===== src/rtl/lsq_param.sv =====
// lsq_param: parametrised load/store queue with in-order memory issue, commit-gated stores
// and optional store-to-load forwarding (compile with `define LSQ_FORWARD_EN to enable).
`timescale 1ns/1ps
module lsq_param #(
   parameter int DEPTH  = 16,
   parameter int ROB_W  = 4,
   parameter int DATA_W = 32
) (
   input  logic              clk,
   input  logic              rst_n,
   input  logic              in_rollback,
   input  logic              in_enq,
   input  logic [ROB_W-1:0]  in_enq_tag,
   input  logic              in_enq_store,
   input  logic [2:0]        in_enq_funct3,
   input  logic [ROB_W-1:0]  in_agu_tag,
   input  logic [DATA_W-1:0] in_agu_addr,
   input  logic [DATA_W-1:0] in_agu_data,
   input  logic [ROB_W-1:0]  in_commit_tag,
   output logic              out_full,
   output logic [DATA_W-1:0] out_result,
   output logic [ROB_W-1:0]  out_rob_tag,
   output logic              out_mem_ena,
   output logic              out_mem_iswrite,
   output logic [DATA_W-1:0] out_mem_addr,
   output logic [DATA_W-1:0] out_mem_wdata,
   output logic [2:0]        out_mem_size,
   input  logic              in_mem_ready,
   input  logic [DATA_W-1:0] in_mem_rdata
);
   localparam int AW = $clog2(DEPTH);
   typedef enum logic [1:0] {IDLE, WAIT_ST, WAIT_LD} state_t;

   function automatic logic [2:0] size_of(input logic [2:0] f3);
      case (f3[1:0])
         2'b00:   return 3'd1;
         2'b01:   return 3'd2;
         default: return 3'd4;
      endcase
   endfunction

   function automatic logic [DATA_W-1:0] extend(input logic [2:0] f3, input logic [DATA_W-1:0] d);
      case (f3)
         3'b000:  return {{(DATA_W-8){d[7]}}, d[7:0]};
         3'b001:  return {{(DATA_W-16){d[15]}}, d[15:0]};
         3'b100:  return {{(DATA_W-8){1'b0}}, d[7:0]};
         3'b101:  return {{(DATA_W-16){1'b0}}, d[15:0]};
         default: return d;
      endcase
   endfunction

   logic [ROB_W-1:0]  e_tag  [DEPTH];
   logic [2:0]        e_f3   [DEPTH];
   logic [DATA_W-1:0] e_addr [DEPTH];
   logic [DATA_W-1:0] e_data [DEPTH];
   logic [DEPTH-1:0]  e_store, e_vld, e_cmt, e_done;

   logic [AW-1:0]     head, tail;
   logic [AW:0]       count;
   state_t            state;
   logic [ROB_W-1:0]  lat_tag;
   logic [2:0]        lat_f3;

   logic              enq_ok, mem_res, h_agu, h_cmt, head_vld, head_commit;
   logic              deq_done, do_issue, deq;
   logic [DATA_W-1:0] head_addr, head_data;
   logic              rb_found;
   logic [AW:0]       rb_len;
   logic              fwd_hit;
   logic [AW-1:0]     fwd_idx;
   logic [DATA_W-1:0] fwd_data;

   assign out_full = (count == (AW+1)'(DEPTH));
   assign enq_ok   = in_enq && !out_full && !in_rollback;
   assign mem_res  = (state == WAIT_LD) && in_mem_ready;

   // Head issue decision sees same-cycle AGU/commit broadcasts so the request leaves next edge.
   always_comb begin
      h_agu       = (in_agu_tag != '0) && (in_agu_tag == e_tag[head]);
      h_cmt       = (in_commit_tag != '0) && (in_commit_tag == e_tag[head]);
      head_vld    = e_vld[head] | h_agu;
      head_commit = e_cmt[head] | h_cmt;
      head_addr   = h_agu ? in_agu_addr : e_addr[head];
      head_data   = h_agu ? in_agu_data : e_data[head];
      deq_done    = !in_rollback && (state == IDLE) && (count != '0) && e_done[head];
      do_issue    = !in_rollback && (state == IDLE) && (count != '0) && !e_done[head] &&
                    head_vld && (!e_store[head] || head_commit);
      deq         = deq_done | do_issue;
   end

   // Rollback keeps everything up to and including the youngest committed store.
   always_comb begin
      rb_found = 1'b0;
      rb_len   = '0;
      for (int k = 0; k < DEPTH; k++) begin
         if (((AW+1)'(k) < count) && e_store[head + AW'(k)] && e_cmt[head + AW'(k)]) begin
            rb_found = 1'b1;
            rb_len   = (AW+1)'(k + 1);
         end
      end
   end

`ifdef LSQ_FORWARD_EN
   logic          older_st;
   logic [AW-1:0] cur, prv;
   // Only the first load behind a run of valid stores can qualify, so the oldest wins naturally.
   always_comb begin
      fwd_hit  = 1'b0;
      fwd_idx  = '0;
      fwd_data = '0;
      older_st = 1'b1;
      cur      = '0;
      prv      = '0;
      for (int k = 0; k < DEPTH; k++) begin
         if ((AW+1)'(k) < count) begin
            cur = head + AW'(k);
            prv = cur - AW'(1);
            if (k > 0 && older_st && !fwd_hit && !e_store[cur] && e_vld[cur] && !e_done[cur] &&
                (e_addr[prv] == e_addr[cur]) && (size_of(e_f3[prv]) >= size_of(e_f3[cur]))) begin
               fwd_hit  = 1'b1;
               fwd_idx  = cur;
               fwd_data = extend(e_f3[cur], e_data[prv]);
            end
            older_st = older_st & e_store[cur] & e_vld[cur];
         end
      end
   end
`else
   assign fwd_hit  = 1'b0;
   assign fwd_idx  = '0;
   assign fwd_data = '0;
`endif

   always_ff @(posedge clk) begin
      if (!in_rollback) begin
         for (int i = 0; i < DEPTH; i++) begin
            if ((in_agu_tag != '0) && (in_agu_tag == e_tag[i])) begin
               e_addr[i] <= in_agu_addr;
               e_data[i] <= in_agu_data;
            end
         end
         if (enq_ok) begin
            e_tag[tail]   <= in_enq_tag;
            e_store[tail] <= in_enq_store;
            e_f3[tail]    <= in_enq_funct3;
         end
      end
   end

   always_ff @(posedge clk or negedge rst_n) begin
      if (!rst_n) begin
         head            <= '0;
         tail            <= '0;
         count           <= '0;
         state           <= IDLE;
         e_vld           <= '0;
         e_cmt           <= '0;
         e_done          <= '0;
         lat_tag         <= '0;
         lat_f3          <= '0;
         out_mem_ena     <= 1'b0;
         out_mem_iswrite <= 1'b0;
         out_mem_addr    <= '0;
         out_mem_wdata   <= '0;
         out_mem_size    <= '0;
         out_rob_tag     <= '0;
         out_result      <= '0;
      end else begin
         out_mem_ena <= 1'b0;
         out_rob_tag <= '0;
         out_result  <= '0;
         if (in_rollback) begin
            if (rb_found) begin
               tail  <= head + rb_len[AW-1:0];
               count <= rb_len;
            end else begin
               head  <= '0;
               tail  <= '0;
               count <= '0;
            end
            if (state == WAIT_LD || (state == WAIT_ST && in_mem_ready)) state <= IDLE;
         end else begin
            for (int i = 0; i < DEPTH; i++) begin
               if ((in_agu_tag != '0) && (in_agu_tag == e_tag[i]))       e_vld[i] <= 1'b1;
               if ((in_commit_tag != '0) && (in_commit_tag == e_tag[i])) e_cmt[i] <= 1'b1;
            end
            if (enq_ok) begin
               e_vld[tail]  <= 1'b0;
               e_cmt[tail]  <= 1'b0;
               e_done[tail] <= 1'b0;
               tail         <= tail + AW'(1);
            end
            if (fwd_hit && !mem_res) begin
               e_done[fwd_idx] <= 1'b1;
               out_rob_tag     <= e_tag[fwd_idx];
               out_result      <= fwd_data;
            end
            case (state)
               IDLE: if (do_issue) begin
                  out_mem_ena     <= 1'b1;
                  out_mem_iswrite <= e_store[head];
                  out_mem_addr    <= head_addr;
                  out_mem_wdata   <= head_data;
                  out_mem_size    <= size_of(e_f3[head]);
                  lat_tag         <= e_tag[head];
                  lat_f3          <= e_f3[head];
                  state           <= e_store[head] ? WAIT_ST : WAIT_LD;
               end
               WAIT_ST: if (in_mem_ready) state <= IDLE;
               WAIT_LD: if (in_mem_ready) begin
                  state       <= IDLE;
                  out_rob_tag <= lat_tag;
                  out_result  <= extend(lat_f3, in_mem_rdata);
               end
               default: state <= IDLE;
            endcase
            if (deq) head <= head + AW'(1);
            count <= count + (AW+1)'(enq_ok) - (AW+1)'(deq);
         end
      end
   end
endmodule


===== config.mk =====
export PLATFORM = ihp-sg13g2
export DESIGN_NAME = lsq_param
export DESIGN_NICKNAME = d
export VERILOG_FILES = /design/src/rtl/lsq_param.sv
export SDC_FILE = /design/constraint.sdc
export NUM_CORES = 2
export LEC_CHECK = 0
export ABC_AREA = 1
export BUFFER_PORTS_ARGS = -buffer_cell sg13g2_buf_2
export CAP_MARGIN = 20
export CORE_ASPECT_RATIO = 0.75
export CORE_MARGIN = 24
export CORE_UTILIZATION = 55
export DETAILED_ROUTE_END_ITERATION = 6
export PLACE_DENSITY = 0.75
export RECOVER_POWER = 100
export SLEW_MARGIN = 10
export SYNTH_ARGS = -nofsm -noshare
export SYNTH_HDL_FRONTEND = slang
export SYNTH_SLANG_ARGS = --single-unit

===== constraint.sdc =====
create_clock -name clk -period 2.8 [get_ports clk]
set_clock_uncertainty 0.05 [all_clocks]
set_input_delay 0.42 -clock clk [delete_from_list [all_inputs] [get_ports clk]]
set_output_delay 0.42 -clock clk [all_outputs]
set_load 0.01 [all_outputs]

* Word-level counts from Yosys, hierarchy flattened
Memories as Yosys holds them, arrays and structs flattened. Cells that the tools add are included.
Word-level totals: logic and storage cells 469, output and inout bits 106, RAM bits 1136, flip-flop bits (word level) 191, memories 4
Memories:
- e_addr | depth 16, bits a word 32, rd ports 1, clocked after memory_dff 0, wr ports 16, RTL line 54 | logic [DATA_W-1:0] e_addr [DEPTH];
- e_data | depth 16, bits a word 32, rd ports 1, clocked after memory_dff 0, wr ports 16, RTL line 55 | logic [DATA_W-1:0] e_data [DEPTH];
- e_tag | depth 16, bits a word 4, rd ports 17, clocked after memory_dff 0, wr ports 1, RTL line 52 | logic [ROB_W-1:0] e_tag [DEPTH];
- e_f3 | depth 16, bits a word 3, rd ports 1, clocked after memory_dff 0, wr ports 1, RTL line 53 | logic [2:0] e_f3 [DEPTH];
Operators by class: muxes and demuxes 247, $add $sub $neg 19, bitwise logic cells 8, reductions and logical operators 95, order comparisons 34, eq/ne operators 45
Operator list (count):
- two-way mux 1 bit | 170
- two-way mux 32 bit | 5
- binary-select mux 1 bit (select 4 bit) | 34
- equality test 4 bit | 34
- one-hot mux 32 bit (4 select lines) | 1
- less-than comparator 4 x 5 -> 1 bit, second input constant | 17
- two-way mux 5 bit | 17
- logical AND 1 bit | 76
- bitwise AND 16 bit | 3
- less-than comparator 4 x 5 -> 1 bit, first input constant | 8
- two-way mux 4 bit | 9
- adder 4 bit, second input constant | 8
- two-way mux 16 bit | 2
- less-than comparator 3 x 5 -> 1 bit, first input constant | 4
- adder 4 x 3 -> 4 bit, second input constant | 4
- bitwise mux 16 bit | 1
- NOT 16 bit | 1
- less-than comparator 1 x 5 -> 1 bit, first input constant | 2
- less-than comparator 2 x 5 -> 1 bit, first input constant | 2
- two-way mux 2 bit | 5
- adder 4 x 1 -> 4 bit, second input constant | 2
- adder 4 x 2 -> 4 bit, second input constant | 2
- nonzero test 4 bit | 2
- equality test 3 bit, second input constant | 2
- other kinds (26) | 37

* Depth between registers and ports, before layout
word-level depth 23, mapped depth 31, gate-level depth less buffers 28

* Worst setup path before layout
Ideal clock, no wire load.
path kind register to register, from register head[0], to register count[4], required time 2.632 ns, buffers on the path 6, period minus slack after synthesis 2.204 ns, stages on the path, launching flop included 27, path slack 0.596 ns, arrival time 2.037 ns, setup time 0.118 ns, cells stage by stage dfrbpq_1 > buf_16 > nor2_2 > buf_8 > buf_8 > a22oi_1 > a21oi_1 > nor2_1 > nand2_2 > xor2_1 > nor2_1 > nand4_1 > buf_4 > a21oi_2 > nand2_2 > buf_8 > nand2_2 > buf_8 > nand2_2 > xnor2_1 > nand2_2 > nand2_2 > nand2_1 > o21ai_1 > nand2b_1 > nand3_1 > nand2_1
On the way: longest elaborated chain between the ends 22, elaborated cells between the ends (all ways) 163
Ends and longest elaborated chain:
- start, declared | RTL line 58 | logic [AW-1:0] head, tail;
- start signal, assigned | RTL line 217 | if (deq) head <= head + AW'(1);
- adder 4 x 1 -> 4 bit or binary-select mux 1 bit (select 4 bit) (tied branches) | RTL line 96, 87
- binary-select mux 1 bit (select 4 bit) or two-way mux 1 bit (tied branches) | RTL line 96, 87
- two-way mux 1 bit (not written as such) or logical AND 1 bit (tied branches) | RTL line 96 | if (((AW+1)'(k) < count) && e_store[head + AW'(k)] && e_cmt[head + AW'(k)]) begin
- logical AND 1 bit | RTL line 96
- logical AND 1 bit or two-way mux 1 bit (tied branches) | RTL line 96
- two-way mux 1 bit (15 in series) | RTL line 96
- two-way mux 5 bit | RTL line 173 | if (rb_found) begin
- two-way mux 5 bit * | RTL line 172 | if (in_rollback) begin
- end signal, assigned | RTL line 175 | count <= rb_len;
- end signal, assigned | RTL line 218 | count <= count + (AW+1)'(enq_ok) - (AW+1)'(deq);
- end, declared | RTL line 59 | logic [AW:0] count;
Every way passes the cells marked *; elsewhere a longest branch is shown, timed or not. The select of a mux whose other input is x is not followed. A chain may end at the register's enable or synchronous reset.

* Worst setup path after layout
from register head[0], to register tail[3]
On the way: longest elaborated chain between the ends 23, elaborated cells between the ends (all ways) 146
Ends and longest elaborated chain:
- adder 4 x 1 -> 4 bit or binary-select mux 1 bit (select 4 bit) (tied branches) | RTL line 96
- binary-select mux 1 bit (select 4 bit) or two-way mux 1 bit (tied branches) | RTL line 96
- two-way mux 1 bit (not written as such) or logical AND 1 bit (tied branches) | RTL line 96
- logical AND 1 bit | RTL line 96
- logical AND 1 bit or two-way mux 1 bit (tied branches) | RTL line 96
- two-way mux 5 bit (15 in series) | RTL line 96
- adder 4 bit | RTL line 174 | tail <= head + rb_len[AW-1:0];
- two-way mux 4 bit * | RTL line 173
- two-way mux 4 bit * | RTL line 172
- end signal, assigned | RTL line 174
- end signal, assigned | RTL line 191 | tail <= tail + AW'(1);
- end, declared | RTL line 58
Marked as above.

==> impl_metrics.yaml <==
setup_path:
  slowest_stage: "dfrbpq_2"
  arrival_ns: 2.91
  crit_cells: 24
  slowest_delay_ns: 0.29
  path_cells: "buf_8, buf_2, xor2_1, buf_2, nand3_1, nand3_1, nand3_1, nand3_1, nand2_2, nor2_2, nand2_2, nand2_2, nand2_2, nand2_2, nand2_2, nand2_2, nand2_2, xnor2_1, nand4_1, nand3_1, nand3_1, nand2_2, nand2_2, a21oi_2"
  worst_ep_required_time_ns: 3.04
  worstRegToRegCells: 24
  r2r_end: "tail[3]"
  worstPathMaxFanout: 8
  crit_path_end_kind: "register"
  cp-endpoint: "tail[3]"
  critPathKind: "register to register"
  regToRegSetupSlack_ns: 0.13
  path_common_cell: "nand2_2"
  crit_start: "head[0]"
  cp.buffers_inverters: 3
  crit_family: "simple AND/OR/NAND/NOR gates"
  critPathLaunchType: "register"
  r2r_start: "head[0]"
finish:
  seqCellArea_mm2: 0.0650
  syn_to_final_growth_pct: 19.9
  layout_commonest_cell: "dfrbpq_1"
  layout_common_cells: "dfrbpq_1, nand2_1, o21ai_1"
  antenna_cells: 0
  finish.utilization: 0.670
  multi_input_area_mm2: 0.0386
  fill_cells: 9311
  layout.nets: 8490
  drive_above_1_share: 0.0503
timing:
  setup_viol: 0
  hold_viol_final: 0
  finalCritPeriodShare: 0.953
  tightest_slew_ns: 1.57
  max_freq_mhz: 375
  min_period_ns: 2.67
  slew_violations: 0
  relSlewSlack: 0.374
  whs_ns: 0.131
  drv_fanout: 1
floorplanning:
  core-area_mm2: 0.197
  fp.dieArea_mm2: 0.246
  fp.dieW_um: 565
  rows: 101
  nWellTaps: 0
  die_h_um: 436
  io_pins: 223
  initial_core_util: 0.559
pwr:
  combPwrFrac: 0.222
  switchingPower_uw: 19500
  ir_drop_uv: 14200
  leakage_uw: 4.90
  pwr_density_cell_mw_per_mm2: 562
  p_clk_frac: 0.232
  pwr-share-seq: 0.545
  p_int_uw: 54800
  swShare: 0.262
run_status:
  status: "finished with violations"
  violations: "fanout limit"
clock_network:
  cts_tree: "done"
  clkSlewWorstSetupHoldPaths_ns: 0.02
  clkSinkCount: 1326
  cts_buffer_depth: 4
  cts.htree.levels: 5
  numCtsBuffers: 215
  clk_latency_ns: 0.43
  root_buffer: "buf_16"
detailed_routing:
  firstDrtPassIters: 5
  wl_mm: 252
  drc_errors: 0
  vias: 52400
  drtAntennaViolNets: 0
  post_drt_wl_per_cell_um: 30.1
  first_iter_violations: 3367
  viasPerCell: 6.25
logic_synthesis:
  yosys.area.top_type: "dfrbpq_1"
  synth-seq-area-share: 0.590
  syn_inst: 6481
  synth_area_mm2: 0.110
  synth_seq_cells: 1326
  syn_area_per_cell_um2: 17.0
  synth_area_leaders: "dfrbpq_1, o21ai_1, nand2_1"
  netlist.area_leader.share: 0.590
  synth_cell_type_count: 31
  ys_warn_count: 1
place:
  dp_hpwl_mm: 191
  portBuffers: 222
  place_congestion: 0.542
worst_hold_path:
  min-delay-start: "in_mem_rdata[14]"
  min_path_type: "input pin to register"
global_routing:
  grt-ovfl-total: 0
  grt_start_max_net_pins: 17
  grt_pass1_wl_mm: 379
  antenna_found_initial: 1
  grt.total_usage: 0.128
  grt_pass1_vias: 52300
job:
  maxCapViolCount: 0
power groups by stage:
stage,clock (uW),combinational (uW),sequential [uW]
after global placement,0,15500,40300
final,17300,16500,40500
after CTS,17300,16300,40400
after detailed placement,0,16100,40500
after floorplan,0,11900,39100
after global routing,17900,18400,41000
sequential cells by signal, summed over array words and instances (netlist names), 32 cells and up:
register       count
e_addr           512
e_data           512
e_f3              48
e_tag             64
out_mem_addr      32
out_mem_wdata     32
out_result        32
Yosys cell counts (all sizes together):
| cell type | n |
|---|---|
| dfrbpq | 1326 |
| nand2 | 1303 |
| xnor2 | 85 |
| nor4 | 84 |
| tiehi | 1 |
| a221oi | 3 |
| o21ai | 1154 |
| a21o | 64 |
| nor3 | 11 |
| nor2 | 284 |
| a21oi | 458 |
| inv | 169 |
| a22oi | 594 |
| xor2 | 49 |
| nor2b | 37 |
| nand2b | 16 |
| buf | 675 |
| nand3 | 131 |
| and2 | 11 |
| nand4 | 24 |
| or4 | 2 |
metrics by stage:
stage	cell area [um^2]	power, uW	instances	worst slack, ns	TNS (ns)
final	132000	74300	8378	0.130	0
after global routing	132000	77400	8378	-0.0315	-0.0315
after CTS	132000	74000	8370	0.0237	0
after detailed placement	122000	56700	8139	-0.252	-10.63
after global placement	122000	55900	8139	-0.182	-6.02
after floorplan	118000	51000	7632	0.596	0
cell type report:
| class | count | area share |
|---|---|---|
| repair buffers | 1199 | 0.0691 |
| inverters | 169 | 0.00740 |
| clock buffers | 221 | 0.0759 |
| clock inverters | 1 | 0.0000549 |
| flip-flops and latches | 1326 | 0.492 |
| multi-input cells | 4310 | 0.292 |
| tie cells | 1152 | 0.0633 |
worst min-delay path, cell delays in order:
cell     delay, ns
buf_2         0.06
nand2_1       0.04
a21oi_1       0.05
how the worst min path moves through the flow:
stage,cells past startpoint,endpoint,slack (ns)
after CTS,3,out_result[14],0.005
after floorplan,2,out_rob_tag[0],0.20
after global placement,1,e_done[10],0.22
after detailed placement,1,e_done[14],0.22
final,3,out_result[14],0.13
after global routing,3,out_result[8],0.03
repair_timing:
action,CTS,global route
gates resized for setup,1,26
setup buffers,0,8
hold buffers,9,0
gates cloned,0,0
hold endpoints to repair,9,0
pin swaps,0,5
setup endpoints to repair,2,41
cells by family (layout without fill, tap and decap cells):
group / count (synthesis) / in the layout / share of synthesized area
AO/OA/AOI/OAI: 2273 / 2273 / 0.199
XOR/XNOR: 134 / 134 / 0.0177
buffers and inverters: 844 / 1590 / 0.0594
flip-flops: 1326 / 1326 / 0.590
other: 1 / 1152 / 0.0000659
AND/OR/NAND/NOR: 1903 / 1903 / 0.134
per-layer routing:
metal / wire, um / GRT usage
Metal5: 374 / 0
Metal4: 12000 / 0.00423
Metal3: 116000 / 0.217
Metal2: 123000 / 0.298
(Power assumes the default switching activity.)
